### config.mk
export PLATFORM = ihp-sg13g2
export DESIGN_NAME = axi_dma_cmd_arbiter
export DESIGN_NICKNAME = d
export VERILOG_FILES = /design/src/rtl/axi_dma_cmd_arbiter.sv
export SDC_FILE = /design/constraint.sdc
export NUM_CORES = 1
export LEC_CHECK = 0
export BUFFER_PORTS_ARGS = -buffer_cell sg13g2_buf_2
export CORE_MARGIN = 22
export CORE_UTILIZATION = 44
export DETAILED_ROUTE_END_ITERATION = 12
export HOLD_SLACK_MARGIN = 0.02
export PLACE_DENSITY = 0.82
export SYNTH_ARGS = -nofsm -noshare
export SYNTH_HDL_FRONTEND = slang
export SYNTH_SLANG_ARGS = --single-unit
export TNS_END_PERCENT = 10
### constraint.sdc
create_clock -name clk -period 2.5 [get_ports clk]
set_input_delay 0.25 -clock clk [delete_from_list [all_inputs] [get_ports clk]]
set_output_delay 0.25 -clock clk [all_outputs]
set_load 0.03 [all_outputs]
### src/rtl/axi_dma_cmd_arbiter.sv
// axi_dma_cmd_arbiter
// Round-robin arbiter sharing the DMA core command port among REQ_COUNT
// requesters. The winning command is captured in a one-entry registered slot,
// tagged with the index of the requester that issued it. Zero-length commands
// are accepted and dropped, reported by a one-cycle zero_len_drop pulse.

module axi_dma_cmd_arbiter #(
  parameter  int ADDR_WD   = 32,
  parameter  int LEN_WD    = 32,
  parameter  int REQ_COUNT = 4,
  localparam int ID_WD     = $clog2(REQ_COUNT)
) (
  input  logic                         clk,
  input  logic                         rst,
  input  logic [REQ_COUNT-1:0]         req_mask,
  input  logic [REQ_COUNT-1:0]         req_valid,
  output logic [REQ_COUNT-1:0]         req_ready,
  input  logic [REQ_COUNT*ADDR_WD-1:0] req_src_addr,
  input  logic [REQ_COUNT*ADDR_WD-1:0] req_dst_addr,
  input  logic [REQ_COUNT*2-1:0]       req_burst,
  input  logic [REQ_COUNT*LEN_WD-1:0]  req_len,
  input  logic [REQ_COUNT*3-1:0]       req_size,
  output logic                         cmd_valid,
  input  logic                         cmd_ready,
  output logic [ADDR_WD-1:0]           cmd_src_addr,
  output logic [ADDR_WD-1:0]           cmd_dst_addr,
  output logic [1:0]                   cmd_burst,
  output logic [LEN_WD-1:0]            cmd_len,
  output logic [2:0]                   cmd_size,
  output logic [ID_WD-1:0]             cmd_id,
  output logic                         zero_len_drop
);

  // Per-requester views of the packed payload buses.
  logic [ADDR_WD-1:0] src_arr   [REQ_COUNT];
  logic [ADDR_WD-1:0] dst_arr   [REQ_COUNT];
  logic [1:0]         burst_arr [REQ_COUNT];
  logic [LEN_WD-1:0]  len_arr   [REQ_COUNT];
  logic [2:0]         size_arr  [REQ_COUNT];

  // Slot and arbitration state.
  logic               cmd_valid_q,  cmd_valid_d;
  logic [ADDR_WD-1:0] src_q,        src_d;
  logic [ADDR_WD-1:0] dst_q,        dst_d;
  logic [1:0]         burst_q,      burst_d;
  logic [LEN_WD-1:0]  len_q,        len_d;
  logic [2:0]         size_q,       size_d;
  logic [ID_WD-1:0]   id_q,         id_d;
  logic [ID_WD-1:0]   last_grant_q, last_grant_d;
  logic               drop_q,       drop_d;

  logic [REQ_COUNT-1:0] eligible;
  logic                 load_en;
  logic                 grant_found;
  logic [ID_WD-1:0]     grant_idx;
  logic                 accept;

  // Split the packed request buses into per-requester fields.
  always_comb begin
    for (int i = 0; i < REQ_COUNT; i++) begin
      src_arr[i]   = req_src_addr[i*ADDR_WD +: ADDR_WD];
      dst_arr[i]   = req_dst_addr[i*ADDR_WD +: ADDR_WD];
      burst_arr[i] = req_burst[i*2 +: 2];
      len_arr[i]   = req_len[i*LEN_WD +: LEN_WD];
      size_arr[i]  = req_size[i*3 +: 3];
    end
  end

  assign eligible = req_valid & req_mask;
  // The slot can take a new command when empty or being drained this cycle.
  assign load_en  = !cmd_valid_q || cmd_ready;

  // Round-robin search starting just after the last granted requester.
  always_comb begin
    int cand;
    // NOTE: every variable driven here gets a default first; a path that
    // leaves one unassigned would infer a latch.
    grant_found = 1'b0;
    grant_idx   = '0;
    cand        = 0;
    for (int k = 1; k <= REQ_COUNT; k++) begin
      cand = (int'(last_grant_q) + k) % REQ_COUNT;
      if (!grant_found && eligible[cand[ID_WD-1:0]]) begin
        grant_found = 1'b1;
        grant_idx   = cand[ID_WD-1:0];
      end
    end
  end

  // No handshake while reset is held: the slot could not capture it.
  assign accept = load_en && grant_found && !rst;

  // Next-state for the slot, the grant pointer and the ready vector.
  always_comb begin
    cmd_valid_d  = cmd_valid_q;
    src_d        = src_q;
    dst_d        = dst_q;
    burst_d      = burst_q;
    len_d        = len_q;
    size_d       = size_q;
    id_d         = id_q;
    last_grant_d = last_grant_q;
    drop_d       = 1'b0;
    req_ready    = '0;
    if (accept) begin
      req_ready[grant_idx] = 1'b1;
      last_grant_d         = grant_idx;
      if (len_arr[grant_idx] != '0) begin
        cmd_valid_d = 1'b1;
        src_d       = src_arr[grant_idx];
        dst_d       = dst_arr[grant_idx];
        burst_d     = burst_arr[grant_idx];
        len_d       = len_arr[grant_idx];
        size_d      = size_arr[grant_idx];
        id_d        = grant_idx;
      end else begin
        // Zero-length command is consumed without occupying the slot.
        cmd_valid_d = 1'b0;
        drop_d      = 1'b1;
      end
    end else if (load_en) begin
      cmd_valid_d = 1'b0;
    end
  end

  // State registers; reset empties the slot without any core handshake.
  always_ff @(posedge clk or posedge rst) begin
    // NOTE: the reset branch clears every register, including the payload,
    // so the outputs read as zero out of reset rather than X.
    if (rst) begin
      cmd_valid_q  <= 1'b0;
      src_q        <= '0;
      dst_q        <= '0;
      burst_q      <= '0;
      len_q        <= '0;
      size_q       <= '0;
      id_q         <= '0;
      last_grant_q <= ID_WD'(REQ_COUNT - 1);
      drop_q       <= 1'b0;
    end else begin
      // NOTE: non-blocking assignments keep every register sampling the
      // pre-edge values regardless of statement order.
      cmd_valid_q  <= cmd_valid_d;
      src_q        <= src_d;
      dst_q        <= dst_d;
      burst_q      <= burst_d;
      len_q        <= len_d;
      size_q       <= size_d;
      id_q         <= id_d;
      last_grant_q <= last_grant_d;
      drop_q       <= drop_d;
    end
  end

  assign cmd_valid     = cmd_valid_q;
  assign cmd_src_addr  = src_q;
  assign cmd_dst_addr  = dst_q;
  assign cmd_burst     = burst_q;
  assign cmd_len       = len_q;
  assign cmd_size      = size_q;
  assign cmd_id        = id_q;
  assign zero_len_drop = drop_q;

endmodule

Word-level counts from Yosys, hierarchy flattened

Index checks and enable logic that the tools add are counted.

Bitwise gates (word level): 2
Reductions and logical operators: 15
Muxes and demuxes: 39
$add $sub $neg: 4
Magnitude comparators: 7

Operator list:

| kind                  | number |
|---|---|
| $bmux W32 S2          | 3 |
| $mux W32              | 6 |
| $reduce_bool A32 Y1   | 1 |
| $lt A2 B3 Y1 const B  | 5 |
| $mux W1               | 14 |
| $mux W2               | 6 |
| $bmux W1 S2           | 4 |
| $bmux W3 S2           | 1 |
| $logic_and A1 B1 Y1   | 6 |
| $mux W3               | 2 |
| $logic_not A1 Y1      | 5 |
| $add A2 B1 Y2 const B | 2 |
| $add A2 B2 Y2 const B | 2 |
| $and A4 B4 Y4         | 1 |
| $bmux W2 S2           | 1 |
| $mux W4               | 1 |
| $ge A3 B3 Y1 const B  | 1 |
| $not A2 Y3            | 1 |
| $demux W1 S2          | 1 |
| $ge A2 B1 Y1 const B  | 1 |
| $reduce_and A2 Y1     | 1 |
| $reduce_bool A2 Y1    | 1 |
| $logic_or A1 B1 Y1    | 1 |

Word-level logic and storage cells: 76
Output and inout bits: 109
Register bits after elaboration: 107
Input port bits: 415

Depth between registers and ports, before layout

Gate-level depths: netlist of the first run.

Depth in word-level cells: 20
Mapped depth: 14
Mapped depth without buffers: 8

Worst setup path before layout of the first run

No wires, ideal clock.

Kind: in2reg
From: in req_mask[2]
To: reg burst_q[0] (netlist: cmd_burst[0])
Data arrival time: 1.918 ns
Data required time: 2.378 ns
Stages: 13
Library setup time: 0.122 ns
Setup slack: 0.460 ns
Cell sequence: and2_1 > nor2_1 > a221oi_1 > buf_8 > buf_16 > mux4_1 > nor4_1 > nand4_1 > o21ai_1 > buf_8 > buf_16 > buf_16 > mux2_1

Cells in the longest elaborated chain, start to end: 19
Elaborated cells on any way between the ends: 34
Those cells by class: mux: 22; bitwise: 2; reduce/logical: 10

Ends and longest elaborated chain:

| element                                      | RTL line | text |
|---|---|---|
| from (decl)                                  | 15       | `input logic [REQ_COUNT-1:0] req_mask,` |
| $and A4 B4 Y4 (*)                            | 69       | `assign eligible = req_valid & req_mask;` |
| $bmux W1 S2                                  | 83       | `if (!grant_found && eligible[cand[ID_WD-1:0]]) begin` |
| $mux W1 (not written as such)                | 83       |  |
| $mux W1                                      | 83       |  |
| $logic_not A1 Y1                             | 83       |  |
| $logic_and A1 B1 Y1                          | 83       |  |
| $mux W1                                      | 83       |  |
| $logic_not A1 Y1                             | 83       |  |
| [... 2 more ...]                             | n/a      |  |
| $logic_not A1 Y1                             | 83       |  |
| $logic_and A1 B1 Y1                          | 83       |  |
| $mux W2                                      | 83       |  |
| $not A2 Y3 (not written as such)             | 108, 112 |  |
| $bmux W32 S2                                 | 108      | `if (len_arr[grant_idx] != '0) begin` |
| $mux W32 (not written as such) (2 in series) | 108      |  |
| $reduce_bool A32 Y1                          | 108      |  |
| $reduce_and A2 Y1 (no line)                  | n/a      |  |
| to (signal assigned)                         | 146      | `burst_q <= burst_d;` |
| to (decl)                                    | 45       | `logic [1:0] burst_q, burst_d;` |

Mark *: on every way between the ends. The rest lies on a longest branch, timed or not. The select of a mux whose other input is x is not followed.
A chain may end at the register's enable or synchronous reset.

Worst setup path in the final report of the first run

From: reg last_grant_q[1]
To: reg dst_q[9] (netlist: cmd_dst_addr[9])

Cells in the longest elaborated chain, start to end: 19
Elaborated cells on any way between the ends: 37
Those cells by class: add/sub: 4; mux: 22; bitwise: 1; reduce/logical: 10

Ends and longest elaborated chain:

| element                                      | RTL line | text |
|---|---|---|
| from (decl)                                  | 49       | `logic [ID_WD-1:0] last_grant_q, last_grant_d;` |
| from (signal assigned)                       | 138      | `last_grant_q <= ID_WD'(REQ_COUNT - 1);` |
| from (signal assigned)                       | 150      | `last_grant_q <= last_grant_d;` |
| $add A2 B1 Y2                                | 82       | `cand = (int'(last_grant_q) + k) % REQ_COUNT;` |
| $bmux W1 S2                                  | 83       |  |
| $mux W1 (not written as such)                | 83       |  |
| $mux W1                                      | 83       |  |
| $logic_not A1 Y1                             | 83       |  |
| $logic_and A1 B1 Y1                          | 83       |  |
| $mux W1                                      | 83       |  |
| $logic_not A1 Y1                             | 83       |  |
| [... 2 more ...]                             | n/a      |  |
| $logic_not A1 Y1                             | 83       |  |
| $logic_and A1 B1 Y1                          | 83       |  |
| $mux W2                                      | 83       |  |
| $not A2 Y3 (not written as such)             | 108, 111 |  |
| $bmux W32 S2                                 | 108      |  |
| $mux W32 (not written as such) (2 in series) | 108      |  |
| $reduce_bool A32 Y1                          | 108      |  |
| $reduce_and A2 Y1 (no line)                  | n/a      |  |
| to (signal assigned)                         | 145      | `dst_q <= dst_d;` |
| to (decl)                                    | 44       | `logic [ADDR_WD-1:0] dst_q, dst_d;` |

Several ways; a longest one is shown, not always the timed one. The select of a mux whose other input is x is not followed.

==> results_dict.tcl, run 1 <==
set metrics [dict create \
    grt.overflow.total 0 \
    dp_hpwl_um 36400 \
    hold_path.class "in -> reg" \
    slew_headroom_pct 77.3 \
    critPathTopFamily "buffers and inverters" \
    synth_top_area_share_pct 42.8 \
    hold_depth 2 \
    drc_errors 0 \
    cts_tree "built" \
    leakage_nw 748 \
    cts.root.buffer_cell "buf_8" \
    fin_crit_sh_pct 93.2 \
    critPathArrivalTime_ns 2.51 \
    r2r-end "cmd_dst_addr[9]$_DFFE_PP0P_" \
    hold_path.startpoint "cmd_ready" \
    ys_seq_area_share_pct 42.8 \
    synth_warnings 1 \
    ios 524 \
    whs_ns 0.112 \
    tightest_slew_ns 0.570 \
    drt_iter0_markers 271 \
    tap_cells 0 \
    synthDistinctLibCells 22 \
    crit_buf_inv 5 \
    reg2reg_slack_ns 0.17 \
    die_area_um2 44400 \
    finalCriticalPeriod_ns 2.33 \
    gp_congestion 0.697 \
    grt_antenna_before_repair 0 \
    grt_pass1_wl_um 55300 \
    die_w_um 211 \
    fin_cells 977 \
    std_cell_rows 43 \
    die_h_um 211 \
    htree_levels 4 \
    worstSetupStartpointType "flip-flop" \
    first_pass_iters 4 \
    yosys-top-cells-area "dfrbpq_1, mux4_1, mux2_1" \
    globalRouteTotalUtil_pct 11.7 \
    setup_violations 0 \
    ir_drop_uv 5750 \
    max_freq_ghz 0.429 \
    cp.required_ns 2.68 \
    drv_cap 0 \
    finalPower_w 0.00752 \
    grt_pass1_vias 6369 \
    syn-num-nets 808 \
    skew_ns 0.00692 \
    diodes 0 \
    crit_path_cell_trace "nand3_1, o21ai_1, a221oi_1, buf_8, buf_8, mux4_1, nor4_1, nand4_1, o21ai_1, buf_2, buf_8, buf_4, mux2_1" \
    antenna_left 0 \
    finalMaxSlewViolations 0 \
    drive_above_1_share_pct 59.7 \
    cts_hold_buf 0 \
    hold_end "cmd_valid$_DFFE_PP0P_" \
    violations "max-fanout violations" \
    fin_util_pct 65.8 \
    nFillCells 1225 \
    ys_seq_elements 107 \
    cts_num_sinks 107 \
    synth_cells 393 \
    wl_um 40600 \
    dp_cells 953 \
    clock_path_buffers 2 \
    power-per-cell-area_nw_per_um2 422 \
    avgSynthCellArea_um2 31.2 \
    grt_max_degree 17 \
    crit_top_cell "buf_8" \
    syn_area_um2 12200 \
    crit_fanout 8 \
    r2r_cells 13 \
    clk_latency_ns 0.30 \
    wire_per_inst_um 41.6 \
    synth_top_cell_by_area "dfrbpq_1" \
    viasPerCell 5.96 \
    start_util_pct 45.2 \
    setup.worst_path.class "reg -> reg" \
    portBuffers 523 \
    clkTransAtPathRegs_ns 0.03 \
    slowest_stage "mux4_1" \
    synth_common_cells "dfrbpq_1, mux4_1, mux2_1" \
    nets 1389 \
    slowest_delay_ns 0.27 \
    setup.worst_path.end_class "flip-flop" \
    timing.rr.start "last_grant_q[1]$_DFFE_PP1P_" \
    route.vias.total 5822 \
    synth.most_common_cell "dfrbpq_1" \
    core_um2 27100 \
    drv_fanout 1 \
    cts_made_buffers 17 \
    status "finished, violations left" \
    syn2layout_area_growth_pct 45.5 \
    hold_viol_final 0 \
    synth_flop_cell "dfrbpq_1" \
]
[where the power goes]
group / internal, W / switching, W
clock network: 0.000963 / 0.000484
registers: 0.00312 / 0.000214
logic: 0.00138 / 0.00135
[through the flow]
step | cell area, um2 | setup slack (ns) | TNS (ns)
final | 17800 | 0.171 | 0
after global routing | 17800 | -0.0174 | -0.0828
after CTS | 17700 | 0.0474 | 0
after detailed placement | 16900 | -0.134 | -4.44
after global placement | 16900 | -0.0743 | -2.69
after floorplan | 12200 | 0.204 | 0
[cells by family (layout without fill, tap and decap cells)]
logic type             after synthesis  count (layout)  synth area share [%]
flip-flops                         107             107                  42.8
AO/OA/AOI/OAI                        9               9                 0.859
AND/OR/NAND/NOR                     29              29                  2.19
multiplexers                       205             205                  46.9
buffers and inverters               43             627                  7.25
[worst register-to-register path, stage by stage, from the launching register on]
cell and delay [ns]:
dfrbpq_2 0.22, nand3_1 0.06, o21ai_1 0.05, a221oi_1 0.23, buf_8 0.15, buf_8 0.10
mux4_1 0.27, nor4_1 0.21, nand4_1 0.19, o21ai_1 0.18, buf_2 0.16, buf_8 0.10
buf_4 0.12, mux2_1 0.17
[metal layers]
layer   wire, um  track usage (%)  vias up  part of all wire [%]
Metal4       651           0.0199        2                   1.6
Metal3     20500             20.8      104                    51
Metal1         -                -     2973                     -
Metal5         4                0        -                0.0098
Metal2     19500             26.3     2743                    48
[sequential cells by signal, summed over array words and instances (netlist names)]
register       flops
cmd_len           32
cmd_id             2
cmd_src_addr      32
cmd_burst          2
zero_len_drop      1
cmd_size           3
last_grant_q       2
cmd_dst_addr      32
cmd_valid          1
[worst max path at each step]
stage          slack [ns]                           end                         from  depth (start not counted)
3_3_place_gp        -0.07      cmd_burst[1]$_DFFE_PP0P_                  req_mask[2]                         13
5_1_grt             -0.02         cmd_id[0]$_DFFE_PP0P_  last_grant_q[1]$_DFFE_PP1P_                         13
4_1_cts              0.05        cmd_len[5]$_DFFE_PP0P_  last_grant_q[1]$_DFFE_PP1P_                         13
3_5_place_dp        -0.13  cmd_dst_addr[21]$_DFFE_PP0P_                  req_mask[2]                         13
6_report             0.17   cmd_dst_addr[9]$_DFFE_PP0P_  last_grant_q[1]$_DFFE_PP1P_                         13
2_1_floorplan        0.20      cmd_burst[0]$_DFFE_PP0P_                          rst                          1
[placed cells by master (no fill, tap or decap), types with 3 or more instances in the layout]
cell	count
mux4_1	101
buf_8	14
buf_1	47
mux2_2	4
a221oi_1	4
nor4_2	6
mux2_1	100
buf_2	534
and2_1	3
o21ai_1	4
inv_1	10
buf_16	16
nor2_1	7
dfrbpq_1	106
buf_4	6
[final cells by class]
cell class | instances | area, um2 | area share, %
flip-flops and latches | 107 | 5240 | 29.4
repair buffers | 600 | 5580 | 31.3
inverters | 5 | 27.2 | 0.153
multi-input cells | 243 | 6190 | 34.7
clock buffers | 17 | 749 | 4.21
clock inverters | 5 | 27.2 | 0.153
[repair_timing]
| item | CTS | global route |
|---|---|---|
| setup endpoints to repair | 21 | 100 |
| gates resized for setup | 2 | 12 |
| setup buffers | 0 | 2 |
| pin swaps | 0 | 6 |
Note: power is estimated with default switching activity, not from simulation.
==> run 2, diff against run 1 <==
--- a/config.mk
+++ b/config.mk
@@ -6,11 +6,11 @@
 export NUM_CORES = 1
 export LEC_CHECK = 0
 export BUFFER_PORTS_ARGS = -buffer_cell sg13g2_buf_2
-export CORE_MARGIN = 22
-export CORE_UTILIZATION = 44
+export CORE_UTILIZATION = 45
+export CTS_BUF_LIST = sg13g2_buf_2 sg13g2_buf_4 sg13g2_buf_8
 export DETAILED_ROUTE_END_ITERATION = 12
 export HOLD_SLACK_MARGIN = 0.02
-export PLACE_DENSITY = 0.82
+export PLACE_DENSITY = 0.84
 export SYNTH_ARGS = -nofsm -noshare
 export SYNTH_HDL_FRONTEND = slang
 export SYNTH_SLANG_ARGS = --single-unit
==> run 2 against run 1 <==
Compared with the run above:
- the run still ends with max-fanout violations unresolved
- combinational power about the same
- core utilization is 0.74 points lower
- critical path depth decreased by 4
- fmax up 0.79%
- non-clock buffer count fell by 3
- global-route usage grew 0.53 points
- flip-flop and latch count unchanged
- die area fell by 10%
==> results_dict.tcl, run 2 (synthesis results as in run 1) <==
set metrics [dict create \
    status "finished, violations left" \
    violations "max-fanout violations" \
    tightest_slew_ns 0.526 \
    skew_ns 0.00339 \
    final_cell_mix "buf_2, dfrbpq_1, mux4_1" \
    ios 524 \
    die_h_um 200 \
    crit_buf_inv 4 \
    htree_levels 4 \
    critPathTopFamily "buffers and inverters" \
    fin_util_pct 65.1 \
    finalCriticalPeriod_ns 2.31 \
    globalRouteTotalUtil_pct 12.2 \
    final_common_cell "buf_2" \
    grt_pass1_vias 6463 \
    grt_max_degree 17 \
    cp.required_ns 2.62 \
    cts.root.buffer_cell "buf_8" \
    leakage_nw 744 \
    critPathArrivalTime_ns 2.43 \
    gp_congestion 0.660 \
    cts_num_sinks 107 \
    timing.rr.start "last_grant_q[0]$_DFFE_PP1P_" \
    hold_end "cmd_valid$_DFFE_PP0P_" \
    nets 1386 \
    grt_setup_unrepaired "no" \
    cts_tree "built" \
    first_pass_iters 4 \
    hold_path.class "in -> reg" \
    drv_fanout 1 \
    grtUsagemetal3_pct 21.5 \
    clkTransAtPathRegs_ns 0.03 \
    max_freq_ghz 0.433 \
    r2r_cells 9 \
    crit_top_cell "buf_1" \
    reg2reg_slack_ns 0.19 \
    hold_viol_final 0 \
    std_cell_rows 43 \
    grt.metal4_usage_pct 0 \
    tap_cells 0 \
    core_um2 26800 \
    whs_ns 0.162 \
    hold_depth 2 \
    clock_path_buffers 2 \
    slowest_stage "buf_1" \
    drive_above_1_share_pct 58.9 \
    clk_latency_ns 0.24 \
    fin_area_um2 17400 \
    worstSetupStartpointType "flip-flop" \
    fin_crit_sh_pct 92.4 \
    setup.worst_path.class "reg -> reg" \
    diodes 0 \
    cts_made_buffers 17 \
    grtUsagemetal2_pct 27.7 \
    route.vias.total 5749 \
    busiest_layer "Metal2" \
    dp_cells 951 \
    antenna_left 0 \
    fin_cells 974 \
    slew_headroom_pct 79.0 \
    dp_hpwl_um 34100 \
    power-per-cell-area_nw_per_um2 399 \
    drt_iter0_markers 262 \
    grt.overflow.total 0 \
    viasPerCell 5.90 \
    finalMaxSlewViolations 0 \
    grt_antenna_before_repair 0 \
    drv_cap 0 \
    portBuffers 523 \
    wl_um 38200 \
    ir_drop_uv 4710 \
    setup_violations 0 \
    slowest_delay_ns 0.36 \
    r2r-end "cmd_src_addr[6]$_DFFE_PP0P_" \
    crit_path_cell_trace "nor2b_1, a221oi_1, nor2_1, buf_1, buf_2, buf_1, buf_1, mux4_1, mux2_2" \
    die_w_um 200 \
    grt_pass1_wl_um 53100 \
    placed_area_um2 17000 \
    syn2layout_area_growth_pct 42.2 \
    die_area_um2 40000 \
    start_util_pct 45.8 \
    crit_fanout 8 \
    setup.worst_path.end_class "flip-flop" \
    drc_errors 0 \
    hold_path.startpoint "cmd_ready" \
    wire_per_inst_um 39.2 \
]
-- run 2: what timing repair did --
| action | CTS | global route |
|---|---|---|
| setup buffers | 0 | 1 |
| resized for setup | 0 | 6 |
| endpoints found under the setup margin | 0 | 93 |
| hold buffers | 0 | 0 |
-- run 2: metal layers --
layer	part of all wire (%)	vias up	routed length (um)
Metal1	-	2969	-
Metal2	49	2656	18700
Metal3	50	120	19100
Metal4	1.1	4	415
Metal5	0.065	-	25
-- run 2: worst max-delay path by stage --
stage	endpoint	startpoint	depth (start not counted)	slack (ns)
after global placement	cmd_dst_addr[22]$_DFFE_PP0P_	req_mask[2]	12	0.008
final	cmd_src_addr[6]$_DFFE_PP0P_	last_grant_q[0]$_DFFE_PP1P_	9	0.19
after detailed placement	cmd_src_addr[9]$_DFFE_PP0P_	req_mask[2]	13	-0.07
after floorplan	cmd_burst[0]$_DFFE_PP0P_	rst	1	0.20
after global routing	cmd_dst_addr[28]$_DFFE_PP0P_	last_grant_q[0]$_DFFE_PP1P_	13	0.02
after CTS	cmd_src_addr[9]$_DFFE_PP0P_	last_grant_q[1]$_DFFE_PP1P_	12	0.01
-- run 2: per-stage QoR --
step / setup slack (ns) / setup TNS (ns) / power (W)
2_1_floorplan: 0.204 / 0 / 0.00510
3_3_place_gp: 0.00809 / 0 / 0.00601
6_report: 0.189 / 0 / 0.00694
5_1_grt: 0.0156 / 0 / 0.00719
3_5_place_dp: -0.0741 / -0.875 / 0.00605
4_1_cts: 0.0126 / 0 / 0.00697
-- run 2: where the power goes --
part	total [W]	switching, W	internal [W]
Sequential	0.00333	0.000219	0.00311
Clock	0.000900	0.000398	0.000502
Combinational	0.00271	0.00133	0.00138
Total	0.00694	0.00195	0.00499
-- run 2: worst register-to-register path: stages, from the launching register on --
cell and delay, ns:
dfrbpq_1 0.21, nor2b_1 0.12, a221oi_1 0.09, nor2_1 0.12
buf_1 0.22, buf_2 0.24, buf_1 0.32, buf_1 0.36
mux4_1 0.36, mux2_2 0.16
-- run 2: area by class of cell --
class	instances	area, um2
sequential	107	5240
fill	1220	9350
multi-input combinational	243	6120
inverter	5	27.2
clock inverter	5	27.2
clock buffer	17	401
timing repair buffer	597	5590
